===== src/rtl/disp_share_arbiter_pkg.sv =====
// Shared definitions for the display-sharing arbiter: FSM encoding and display widths.
package disp_pkg;

    localparam int unsigned DIGIT_W = 4;
    localparam int unsigned DISP_W  = 16;

    typedef enum logic {
        ST_IDLE = 1'b0,
        ST_SHOW = 1'b1
    } state_t;

endpackage


===== src/rtl/disp_share_arbiter_rr_picker.sv =====
// Combinational round-robin picker: first asserted request after 'last', wrapping,
// optionally skipping one excluded index.
module rr_picker #(
    parameter int unsigned N = 4
) (
    input  logic [N-1:0]         req,
    input  logic [$clog2(N)-1:0] last,
    input  logic                 excl_en,
    input  logic [$clog2(N)-1:0] excl_idx,
    output logic                 any,
    output logic [$clog2(N)-1:0] idx
);

    localparam int unsigned IW = $clog2(N);

    logic [IW-1:0] w_cand;

    // Scan from farthest to nearest so the nearest candidate after 'last' wins.
    always_comb begin
        any    = 1'b0;
        idx    = '0;
        w_cand = '0;
        for (int unsigned k = N; k >= 1; k--) begin
            w_cand = IW'((32'(last) + k) % N);
            if (req[w_cand] && !(excl_en && (w_cand == excl_idx))) begin
                any = 1'b1;
                idx = w_cand;
            end
        end
    end

endmodule


===== src/rtl/disp_share_arbiter.sv =====
// Round-robin time-slicing of one 4-digit seven-segment display among NUM_REQ requesters,
// with a minimum dwell per grant, a lock to freeze ownership and a done pulse per completed dwell.
module disp_share_arbiter
    import disp_pkg::*;
#(
    parameter int unsigned NUM_REQ = 4,
    parameter int unsigned DWELL   = 5000000,
    parameter int unsigned CNT_W   = 24
) (
    input  logic                      clk,
    input  logic                      rst,
    input  logic [NUM_REQ-1:0]        req,
    input  logic [DISP_W*NUM_REQ-1:0] data_flat,
    input  logic                      lock,
    output logic [NUM_REQ-1:0]        gnt,
    output logic [DISP_W-1:0]         disp_data,
    output logic                      disp_valid,
    output logic [NUM_REQ-1:0]        done
);

    localparam int unsigned OW = $clog2(NUM_REQ);

    state_t               r_state;
    logic [OW-1:0]        r_owner;
    logic [OW-1:0]        r_last;
    logic [CNT_W-1:0]     r_cnt;
    logic [NUM_REQ-1:0]   r_gnt;
    logic [NUM_REQ-1:0]   r_done;
    logic                 r_valid;
    logic [DISP_W-1:0]    r_disp_data;

    logic                 w_expire;
    logic                 w_own_req;
    logic [OW-1:0]        w_pick_last;
    logic                 w_excl_en;
    logic                 w_any;
    logic [OW-1:0]        w_pick;
    logic                 w_nxt_show;
    logic [OW-1:0]        w_nxt_owner;
    logic                 w_cnt_clr;
    logic                 w_cnt_inc;
    logic                 w_done_set;
    logic [DISP_W-1:0]    w_nxt_data;

    assign w_own_req   = req[r_owner];
    assign w_expire    = (r_state == ST_SHOW) && !lock && (r_cnt == CNT_W'(DWELL - 1));
    // On expiry the rotation restarts after the owner; on an early drop the owner is skipped.
    assign w_pick_last = w_expire ? r_owner : r_last;
    assign w_excl_en   = (r_state == ST_SHOW) && !w_expire;

    rr_picker #(
        .N (NUM_REQ)
    ) u_picker (
        .req      (req),
        .last     (w_pick_last),
        .excl_en  (w_excl_en),
        .excl_idx (r_owner),
        .any      (w_any),
        .idx      (w_pick)
    );

    // Next owner / counter control.
    always_comb begin
        w_nxt_show  = 1'b0;
        w_nxt_owner = r_owner;
        w_cnt_clr   = 1'b0;
        w_cnt_inc   = 1'b0;
        case (r_state)
            ST_IDLE: begin
                if (w_any) begin
                    w_nxt_show  = 1'b1;
                    w_nxt_owner = w_pick;
                    w_cnt_clr   = 1'b1;
                end
            end
            ST_SHOW: begin
                if (lock) begin
                    w_nxt_show = 1'b1;
                end else if (w_expire || !w_own_req) begin
                    if (w_any) begin
                        w_nxt_show  = 1'b1;
                        w_nxt_owner = w_pick;
                        w_cnt_clr   = 1'b1;
                    end
                end else begin
                    w_nxt_show = 1'b1;
                    w_cnt_inc  = 1'b1;
                end
            end
            default: ;
        endcase
    end

    // done is registered so it is visible during the final cycle of the dwell.
    assign w_done_set = (r_state == ST_SHOW) && !lock && w_own_req &&
                        (r_cnt == CNT_W'(DWELL - 2));

    always_comb begin
        w_nxt_data = '0;
        for (int unsigned i = 0; i < NUM_REQ; i++) begin
            if (w_nxt_owner == OW'(i)) begin
                w_nxt_data = data_flat[i*DISP_W +: DISP_W];
            end
        end
    end

    always_ff @(posedge clk) begin
        if (rst) begin
            r_state     <= ST_IDLE;
            r_owner     <= '0;
            r_last      <= OW'(NUM_REQ - 1);
            r_cnt       <= '0;
            r_gnt       <= '0;
            r_done      <= '0;
            r_valid     <= 1'b0;
            r_disp_data <= '0;
        end else begin
            r_state <= w_nxt_show ? ST_SHOW : ST_IDLE;
            r_owner <= w_nxt_owner;
            if (w_cnt_clr) begin
                r_cnt <= '0;
            end else if (w_cnt_inc) begin
                r_cnt <= r_cnt + CNT_W'(1);
            end
            if (w_expire) begin
                r_last <= r_owner;
            end
            r_gnt   <= w_nxt_show ? (NUM_REQ'(1) << w_nxt_owner) : '0;
            r_valid <= w_nxt_show;
            r_done  <= w_done_set ? (NUM_REQ'(1) << r_owner) : '0;
            if (w_nxt_show) begin
                r_disp_data <= w_nxt_data;
            end
        end
    end

    assign gnt        = r_gnt;
    assign disp_data  = r_disp_data;
    assign disp_valid = r_valid;
    assign done       = r_done;

endmodule


===== config.mk =====
export PLATFORM = ihp-sg13g2
export DESIGN_NAME = disp_share_arbiter
export DESIGN_NICKNAME = d
export VERILOG_FILES = /design/src/rtl/disp_share_arbiter_pkg.sv /design/src/rtl/disp_share_arbiter_rr_picker.sv /design/src/rtl/disp_share_arbiter.sv
export SDC_FILE = /design/constraint.sdc
export NUM_CORES = 1
export LEC_CHECK = 0
export ABC_AREA = 1
export BUFFER_PORTS_ARGS = -buffer_cell sg13g2_buf_1
export CAP_MARGIN = 20
export CORE_MARGIN = 22
export CORE_UTILIZATION = 50
export CTS_CLUSTER_SIZE = 4
export DETAILED_ROUTE_END_ITERATION = 10
export GPL_ROUTABILITY_DRIVEN = 0
export PLACE_DENSITY = 0.84
export SLEW_MARGIN = 20
export SYNTH_ARGS = -nofsm -noshare
export SYNTH_HDL_FRONTEND = slang
export SYNTH_SLANG_ARGS = --single-unit

===== constraint.sdc =====
create_clock -name clk -period 2.4 [get_ports clk]
set_clock_uncertainty 0.1 [all_clocks]
set_input_delay 0.48 -clock clk [delete_from_list [all_inputs] [get_ports clk]]
set_output_delay 0.48 -clock clk [all_outputs]
set_load 0.03 [all_outputs]

==> flow_metrics.py, run 1 <==
metrics = {
    "status": {
        "outcome": "finished, violations left",
        "violations": "negative setup slack",
    },
    "worst_setup_path": {
        "reg2reg_depth": 22,
        "worst_path_largest_cell_delay_ps": 210,
        "crit_cells": 22,
        "cp.arrival_ps": 2460,
        "crit_required_ps": 2420,
        "crit_chain": "nand2_2 > nand2b_2 > nor2_2 > buf_1 > nand3_1 > nand2_1 > nand2_2 > o21ai_1 > nand2_2 > nor2_2 > nor2_2 > nand2_2 > nor2_2 > nor2_2 > nor2_2 > nand2b_2 > buf_8 > buf_16 > nand3_1 > nand3_1 > nor2b_1 > nor2_2",
        "r2r_slack_ps": -40,
        "cp_slowest_cell": "dfrbpq_1",
        "path_max_fanout": 8,
        "cp_top_family": "simple AND/OR/NAND/NOR gates",
        "criticalPathCategory": "register to register",
        "critPathMostFrequentCell": "nor2_2",
        "endpoint_kind": "register",
        "critPathLaunchType": "register",
        "cp_num_buf_inv": 3,
    },
    "finish": {
        "antenna_cells": 0,
        "drive_above_1_share": 0.202,
        "final_util": 0.662,
        "final_area_um2": 8580,
        "syn2layout_area_growth_pct": 30.5,
        "layout.nets": 809,
    },
    "clock_network": {
        "cts_sinks": 53,
        "cts.path.max_buffers": 2,
        "clk_pin_slew_ps": 50,
        "cts_made_buffers": 9,
        "cts_root_buf": "buf_4",
        "clk_latency_ps": 240,
        "ctsHoldBuffers": 0,
        "htree_levels": 3,
        "tritoncts": "built",
    },
    "floorplan": {
        "rows": 30,
        "initial_core_util": 0.507,
        "fp.dieArea_um2": 25200,
        "die_h_um": 159,
        "core_um2": 13000,
        "io_pins": 96,
        "die_x_um": 159,
        "tap_cells": 0,
    },
    "timing": {
        "min_period_ps": 2440,
        "grt_setup_unrepaired": "true",
        "finalHoldViolCount": 0,
        "setup_ws_ps": -36.6,
        "slew_violations": 0,
        "fmax_ghz": 0.410,
        "tightest_slew_ps": 257,
        "relSlewSlack": 0.897,
        "finalCritPeriodShare": 1.02,
        "setup_viol": 4,
        "fanout_violations": 0,
    },
    "global_route": {
        "antenna_found_initial": 0,
        "grt_usage": 0.0767,
        "grt_pass1_wl_mm": 22.6,
        "gr-total-overflow": 0,
        "grt_pass1_vias": 3706,
        "grt_max_degree": 9,
    },
    "logic_synthesis": {
        "ys_seq_area_frac": 0.395,
        "synth_cell_types": 27,
        "synth_warnings": 1,
        "netlist_area_um2": 6570,
        "synthCells": 508,
        "synth.avg_cell_area_um2": 12.9,
        "yosys_register_bits": 53,
    },
    "route": {
        "wl_metal2_mm": 7.51,
        "dr.pass1.iters": 4,
        "drt_iter0_drc": 238,
        "routed-wl-metal4_um": 787,
        "totalWireLength_mm": 14.9,
        "ant_nets": 0,
        "via_per_inst": 5.23,
        "vias": 3864,
        "wire_per_inst_um": 20.2,
        "drc_errors": 0,
        "wl_metal3_mm": 6.62,
    },
    "min_path": {
        "worst_hold_path_type": "register to register",
        "min_path_cells": 2,
    },
    "placed_design": {
        "placed_area_um2": 7890,
        "place_hpwl_mm": 12.0,
        "portBuffers": 95,
    },
    "power": {
        "irDropWorstVdd_uv": 2780,
        "power.density_nw_per_um2": 241,
        "total_leakage_power_nw": 320,
    },
    "job": {
        "maxCapViolations": 0,
    },
}
worst paths after layout:
path	end	start
worst max-delay path	disp_data[15]	r_cnt[5]
worst min-delay path	r_cnt[23]	r_cnt[23]
worst max register to register	disp_data[15]	r_cnt[5]
worst min register to register	r_cnt[23]	r_cnt[23]
flip-flops by register name, summed over array words and instances, names as in the netlist:
name / cells
done: 4
r_state: 1
gnt: 4
r_cnt: 24
r_last: 2
disp_data: 16
r_owner: 2
area by class of cell:
type                            count  area [um2]
Clock buffer                        9         131
Clock inverter                      3        16.3
Fill cell                         663        4370
Inverter                           52         321
Multi-Input combinational cell    383        3530
Sequential cell                    53        2630
Tie cell                           53         385
Timing Repair Buffer              186        1570
layer usage:
layer	GRT usage	part of all wire	vias to the layer above
Metal1	-	-	2077
Metal2	0.192	0.50	1638
Metal3	0.122	0.44	149
Metal4	0.00125	0.053	0
Metal5	0	0	-
placed cells by master (no fill, tap or decap), types with 7 or more instances in the layout:
cell	n
buf_1	166
o21ai_1	20
nand3_1	70
inv_1	42
nand2_1	58
dfrbpq_2	19
nor2b_2	7
nor2b_1	24
nor3_1	19
buf_4	12
nor2_1	68
inv_2	9
nor2_2	27
dfrbpq_1	34
buf_2	7
a21oi_2	8
xnor2_1	7
tiehi	53
buf_8	9
nand2_2	41
a21oi_1	16
power by group:
group	total [W]	internal, W	switching (W)
Sequential	0.00128	0.00125	0.0000220
Clock	0.000328	0.000142	0.000185
Combinational	0.000464	0.000191	0.000272
Total	0.00207	0.00159	0.000480
stage by stage:
| step | TNS (ps) | std cells | worst slack [ps] | power, W | hold WS [ps] |
|---|---|---|---|---|---|
| finish | -84.7 | 739 | -36.6 | 0.00207 | 226 |
| global route | -3020 | 739 | -224 | 0.00215 | 243 |
| CTS | -2.78 | 704 | -2.78 | 0.00204 | 223 |
| detailed placement | -1340 | 688 | -114 | 0.00171 | 197 |
| global placement | -0.894 | 688 | -0.894 | 0.00169 | 185 |
| floorplan | 0 | 560 | 116 | 0.00157 | 170 |
cells by family after synthesis:
kind of cell | count (synthesis) | synth area share
AND/OR/NAND/NOR | 330 | 0.433
buffers and inverters | 71 | 0.0850
other | 1 | 0.00110
AO/OA/AOI/OAI | 45 | 0.0682
flip-flops | 53 | 0.395
XOR/XNOR | 8 | 0.0177
cell usage after synthesis:
library cell / n / area [um2]
a21oi_1: 17 / 154
a21oi_2: 7 / 102
a22oi_1: 1 / 10.8
and2_1: 2 / 18.1
and3_1: 1 / 12.7
buf_1: 6 / 43.5
buf_2: 5 / 45.4
buf_4: 2 / 29.0
buf_8: 6 / 142
dfrbpq_1: 53 / 2600
inv_1: 43 / 234
inv_2: 9 / 65.3
nand2_1: 72 / 523
nand2_2: 27 / 294
nand2b_1: 5 / 45.4
nand2b_2: 1 / 14.5
nand3_1: 70 / 635
nand4_1: 4 / 43.5
nor2_1: 74 / 537
nor2_2: 21 / 229
nor2b_1: 27 / 245
nor2b_2: 4 / 50.8
nor3_1: 22 / 200
o21ai_1: 20 / 181
tiehi: 1 / 7.26
xnor2_1: 7 / 102
xor2_1: 1 / 14.5
worst register-to-register path, delay by kind of cell (launching register included):
family                 cells  stage delay [ps]
AND/OR/NAND/NOR           18             1500
flip-flops                 1              210
AO/OA/AOI/OAI              1              190
buffers and inverters      3              310
what timing repair did:
item                                    in CTS  in global routing
resized for setup                            6                 61
endpoints found under the setup margin      16                 40
pin swaps                                    3                 48
setup buffers                                4                 36
Power figures use the tool's default switching activity.
==> inputs of run 2 (changes only) <==
--- a/config.mk
+++ b/config.mk
@@ -10,10 +10,12 @@
 export CAP_MARGIN = 20
 export CORE_MARGIN = 22
 export CORE_UTILIZATION = 50
+export CTS_BUF_LIST = sg13g2_buf_16
 export CTS_CLUSTER_SIZE = 4
 export DETAILED_ROUTE_END_ITERATION = 10
 export GPL_ROUTABILITY_DRIVEN = 0
 export PLACE_DENSITY = 0.84
+export SKIP_CTS_REPAIR_TIMING = 1
 export SLEW_MARGIN = 20
 export SYNTH_ARGS = -nofsm -noshare
 export SYNTH_HDL_FRONTEND = slang
==> constraint.sdc (replaced) <==
create_clock -name clk -period 2.4 [get_ports clk]
set_clock_uncertainty 0.1 [all_clocks]
set_input_delay 0.48 -clock clk [delete_from_list [all_inputs] [get_ports clk]]
set_output_delay 0.48 -clock clk [all_outputs]
set_load 0.05 [all_outputs]
==> run 2 against run 1 <==
  * The flow still finishes with violations (negative setup slack)
  * Sequential share of layout area shrank 0.57 points
  * Die area is the same
  * Utilization grew 1.2 points
  * Setup slack lost 15 ps
  * Via count grew 1.1%
  * Final area grew 1.8%
  * Count of clock-buffer cells in the layout is the same
  * Sequential cell count is the same
  * Register-to-register slack lost 20 ps
  * Clock power grew 140%
  * Critical endpoint unchanged
  * Highest routed layer is now Metal5
==> flow_metrics.py, run 2 (same netlist as run 1, synthesis figures left out) <==
metrics = {
    "worst_setup_path": {
        "cp.arrival_ps": 2400,
        "crit_required_ps": 2340,
        "criticalPathCategory": "register to register",
        "reg2reg_depth": 24,
        "path_max_fanout": 8,
        "critPathLaunchType": "register",
        "r2r_slack_ps": -50,
        "reg2reg_to": "disp_data[15]",
        "endpoint_kind": "register",
        "crit_start": "r_cnt[4]",
        "worstReg2RegStart": "r_cnt[4]",
    },
    "global_route": {
        "gr-total-overflow": 0,
        "antenna_found_initial": 0,
        "grt_pass1_wl_mm": 22.8,
        "grt_pass1_vias": 3673,
        "grt_max_degree": 9,
        "grt_usage": 0.0767,
    },
    "route": {
        "wl_metal2_mm": 7.85,
        "ant_nets": 0,
        "routed-wl-metal4_um": 888,
        "wire_per_inst_um": 21.2,
        "wl_metal3_mm": 6.68,
        "via_per_inst": 5.37,
        "dr.pass1.iters": 6,
        "drt_iter0_drc": 265,
        "vias": 3906,
        "drc_errors": 0,
        "totalWireLength_mm": 15.4,
    },
    "timing": {
        "slew_violations": 0,
        "relSlewSlack": 0.896,
        "finalHoldViolCount": 0,
        "grt_setup_unrepaired": "true",
        "setup_ws_ps": -51.9,
        "min_period_ps": 2450,
        "fanout_violations": 0,
        "tightest_slew_ps": 261,
        "setup_viol": 9,
        "finalCritPeriodShare": 1.02,
        "fmax_ghz": 0.408,
    },
    "finish": {
        "largest_register_ffs": 24,
        "syn2layout_area_growth_pct": 32.8,
        "mostFrequentLayoutCell": "buf_1",
        "final_util": 0.674,
        "antenna_cells": 0,
        "drive_above_1_share": 0.202,
        "largest-register": "r_cnt",
        "layout.nets": 798,
        "final_area_um2": 8730,
        "final_cell_mix": "buf_1 (151), nand3_1 (70), nor2_1 (67), nand2_1 (62), tiehi (53)",
    },
    "min_path": {
        "worst_hold_path_type": "register to register",
        "min-delay-start": "r_cnt[3]",
        "min_path_cells": 2,
        "min_to": "r_cnt[3]",
    },
    "clock_network": {
        "cts_made_buffers": 9,
        "cts_sinks": 53,
        "cts.path.max_buffers": 2,
        "clk_latency_ps": 160,
        "cts_root_buf": "buf_16",
        "clk_pin_slew_ps": 20,
        "htree_levels": 3,
        "tritoncts": "built",
    },
    "job": {
        "maxCapViolations": 0,
    },
    "floorplan": {
        "die_x_um": 159,
        "rows": 30,
        "die_h_um": 159,
        "fp.dieArea_um2": 25200,
        "initial_core_util": 0.507,
        "io_pins": 96,
        "core_um2": 13000,
        "tap_cells": 0,
    },
    "placed_design": {
        "placed_area_um2": 7890,
        "place_hpwl_mm": 12.0,
        "portBuffers": 95,
        "dp_slack_ps": -114,
    },
    "power": {
        "power_w": 0.00258,
        "total_leakage_power_nw": 323,
        "power.density_nw_per_um2": 295,
        "irDropWorstVdd_uv": 2850,
    },
    "status": {
        "violations": "negative setup slack",
        "outcome": "finished, violations left",
    },
}
==> run 2: layout make-up <==
class                      count  area (um2)
inverter                      52         314
sequential                    53        2630
tie                           53         385
multi-input combinational    383        3510
timing repair buffer         175        1470
clock inverter                 3        16.3
clock buffer                   9         408
fill                         624        4220
==> run 2: where the power goes <==
group | internal (W) | switching (W)
Clock | 0.000548 | 0.000255
Combinational | 0.000186 | 0.000305
Sequential | 0.00126 | 0.0000221
==> run 2: worst max-delay path, cell delays in order (launching register included) <==
cell and delay, ps:
dfrbpq_1 210, nand2_2 60, nand2b_2 120, nor2_2 140, nand3_1 120, buf_4 100, nand2_2 40, nand2_2 130
nand2_2 60, nand2_2 90, inv_2 60, nand2_1 80, nor2_2 110, nor2_2 60, nand2_2 30, nor2_2 50
nor2_2 60, nor2_2 50, nand2b_2 160, buf_8 120, buf_16 80, nand3_1 50, nand3_1 120, nor2b_1 100
nor2_2 40
==> run 2: how the worst max path moves through the flow <==
stage | endpoint | cells after the start | slack (ps)
floorplan | r_cnt[20] | 23 | 120
global placement | disp_data[0] | 20 | -0.9
finish | disp_data[15] | 24 | -50
detailed placement | disp_data[6] | 21 | -110
global route | disp_data[15] | 25 | -210
CTS | disp_data[6] | 22 | -80
==> run 2: metrics by stage <==
stage | instances | hold slack, ps | setup TNS [ps]
final | 728 | 203 | -179
after detailed placement | 688 | 197 | -1340
after global placement | 688 | 185 | -0.894
after global routing | 728 | 233 | -3240
after floorplan | 560 | 170 | 0
after CTS | 700 | 203 | -778
==> run 2: metal layers <==
metal | share of wire | GRT usage | vias up
Metal3 | 0.43 | 0.123 | 185
Metal1 | - | - | 2052
Metal4 | 0.058 | 0 | 2
Metal2 | 0.51 | 0.192 | 1667
Metal5 | 0.000065 | 0 | -
==> inputs of run 3 (changes only) <==
--- a/config.mk
+++ b/config.mk
@@ -15,6 +15,7 @@
 export DETAILED_ROUTE_END_ITERATION = 10
 export GPL_ROUTABILITY_DRIVEN = 0
 export PLACE_DENSITY = 0.84
+export SETUP_SLACK_MARGIN = 0.15
 export SKIP_CTS_REPAIR_TIMING = 1
 export SLEW_MARGIN = 20
 export SYNTH_ARGS = -nofsm -noshare
==> run 3 against run 2 <==
  * The run still ends with negative setup slack unresolved
  * Clock power is 0.6% higher
  * Sequential cell count did not move
  * Final area rose by 5.2%
  * First-iteration DRC count grew 29%
  * Count of clock-buffer cells in the layout is the same
  * Die area unchanged
  * Total power increased by 1.4%
  * Critical endpoint is now disp_data[1]
  * Largest power group unchanged
==> flow_metrics.py, run 3 (same netlist as run 1, synthesis figures left out) <==
metrics = {
    "clock_network": {
        "cts_root_buf": "buf_16",
        "clk_latency_ps": 170,
        "tritoncts": "built",
        "cts.path.max_buffers": 2,
        "cts_sinks": 53,
        "cts_made_buffers": 9,
        "htree_levels": 3,
        "clk_pin_slew_ps": 20,
    },
    "worst_setup_path": {
        "reg2reg_depth": 23,
        "crit_required_ps": 2350,
        "path_max_fanout": 7,
        "worst_path_largest_cell_delay_ps": 210,
        "critPathMostFrequentCell": "nand2_2",
        "cp_slowest_cell": "dfrbpq_1",
        "reg2reg_to": "disp_data[1]",
        "cp_num_buf_inv": 3,
        "r2r_slack_ps": -80,
        "crit_chain": "nand2_2 > nand2b_2 > nor2_2 > nand3_1 > buf_4 > nand2_2 > nand2_2 > nand2_1 > nand2_2 > nand2_1 > nand2_1 > nand2_2 > nand2_2 > nor2_2 > a21oi_2 > nand2_2 > nand2_2 > buf_8 > buf_2 > nand3_1 > nand3_1 > nor2b_1 > nor2_1",
        "cp.arrival_ps": 2430,
        "endpoint_kind": "register",
        "criticalPathCategory": "register to register",
        "cp_top_family": "simple AND/OR/NAND/NOR gates",
        "worstReg2RegStart": "r_cnt[5]",
        "critPathLaunchType": "register",
    },
    "finish": {
        "antenna_cells": 0,
        "largest-register": "r_cnt",
        "final_cell_mix": "buf_1 (173), nand3_1 (70), nor2_1 (62), nand2_1 (53), tiehi (53)",
        "mostFrequentLayoutCell": "buf_1",
        "largest_register_ffs": 24,
        "syn2layout_area_growth_pct": 39.7,
        "drive_above_1_share": 0.246,
        "multi_input_area_um2": 3640,
        "seq_area_um2": 2630,
        "layout.nets": 831,
        "fillerInstances": 561,
    },
    "route": {
        "drt_iter0_drc": 341,
        "routed-wl-metal4_mm": 1.41,
        "wl_metal3_mm": 7.41,
        "wl_metal2_mm": 8.44,
        "dr.pass1.iters": 5,
        "vias": 4241,
        "drc_errors": 0,
        "routed.top_layer": "Metal5",
        "via_per_inst": 5.57,
        "ant_nets": 0,
        "totalWireLength_mm": 17.3,
        "wire_per_inst_um": 22.8,
    },
    "job": {
        "maxCapViolations": 0,
    },
    "floorplan": {
        "die_x_um": 159,
        "core_um2": 13000,
        "io_pins": 96,
        "tap_cells": 0,
        "fp.dieArea_um2": 25200,
        "initial_core_util": 0.507,
        "die_h_um": 159,
        "rows": 30,
    },
    "placed_design": {
        "portBuffers": 95,
        "place_hpwl_mm": 12.1,
    },
    "timing": {
        "grt_setup_unrepaired": "true",
        "tightest_slew_ps": 329,
        "slew_violations": 0,
        "worst_hold_slack_ps": 231,
        "setup_viol": 14,
        "setup-tns-final_ps": -776,
        "finalCritPeriodShare": 1.03,
        "relSlewSlack": 0.869,
        "min_period_ps": 2480,
        "fanout_violations": 0,
        "setup_ws_ps": -80.8,
        "fmax_ghz": 0.403,
        "finalHoldViolCount": 0,
    },
    "global_route": {
        "antenna_found_initial": 0,
        "gr-total-overflow": 0,
        "grt_pass1_vias": 3815,
        "grt_usage": 0.0776,
        "grt_max_degree": 9,
        "grt_pass1_wl_mm": 22.8,
    },
    "min_path": {
        "min_to": "r_cnt[3]",
        "min-delay-start": "r_cnt[3]",
        "min_path_cells": 2,
        "worst_hold_path_type": "register to register",
    },
    "power": {
        "power.density_nw_per_um2": 285,
        "irDropWorstVdd_uv": 3920,
        "total_leakage_power_nw": 310,
    },
    "status": {
        "outcome": "finished, violations left",
        "violations": "negative setup slack",
    },
}
-- run 3: how the worst max path moves through the flow --
stage | from | end | slack, ps | cells past startpoint
after floorplan | req[2] | r_cnt[20] | 130 | 23
after global placement | lock | disp_data[14] | -6 | 20
after detailed placement | lock | disp_data[10] | -140 | 22
after CTS | r_cnt[19] | disp_data[10] | -90 | 24
after global routing | r_cnt[14] | disp_data[5] | -310 | 24
final | r_cnt[5] | disp_data[1] | -80 | 23
-- run 3: tightest hold or removal path: cells and delay by family (launching register included) --
family,cells,cell delay [ps]
AO/OA/AOI/OAI,1,70
flip-flops,1,170
AND/OR/NAND/NOR,1,50
-- run 3: stage by stage --
| step | utilization | total power (W) | setup slack (ps) | cells | area [um2] |
|---|---|---|---|---|---|
| 2_1_floorplan | - | 0.00160 | 134 | 560 | 6970 |
| 3_3_place_gp | 0.607 | 0.00172 | -5.90 | 685 | 7860 |
| 3_5_place_dp | 0.607 | 0.00174 | -145 | 685 | 7860 |
| 4_1_cts | 0.640 | 0.00255 | -94.1 | 697 | 8290 |
| 5_1_grt | 0.709 | 0.00270 | -309 | 761 | 9190 |
| 6_report | 0.709 | 0.00262 | -80.8 | 761 | 9190 |
-- run 3: cell type report --
| type | count | area share |
|---|---|---|
| clock buffers | 9 | 0.0444 |
| clock inverters | 3 | 0.00178 |
| inverters | 52 | 0.0369 |
| multi-input cells | 383 | 0.396 |
| flip-flops and latches | 53 | 0.286 |
| tie cells | 53 | 0.0419 |
| repair buffers | 208 | 0.193 |
-- run 3: routing by layer --
metal	vias to the layer above	global-route usage
Metal5	-	0
Metal4	6	0.00215
Metal3	219	0.124
Metal2	1900	0.193
Metal1	2116	-
-- run 3: where the power goes --
| part | internal (W) | total (W) | switching [W] |
|---|---|---|---|
| sequential | 0.00126 | 0.00128 | 0.0000232 |
| clock | 0.000549 | 0.000808 | 0.000259 |
| combinational | 0.000204 | 0.000523 | 0.000319 |
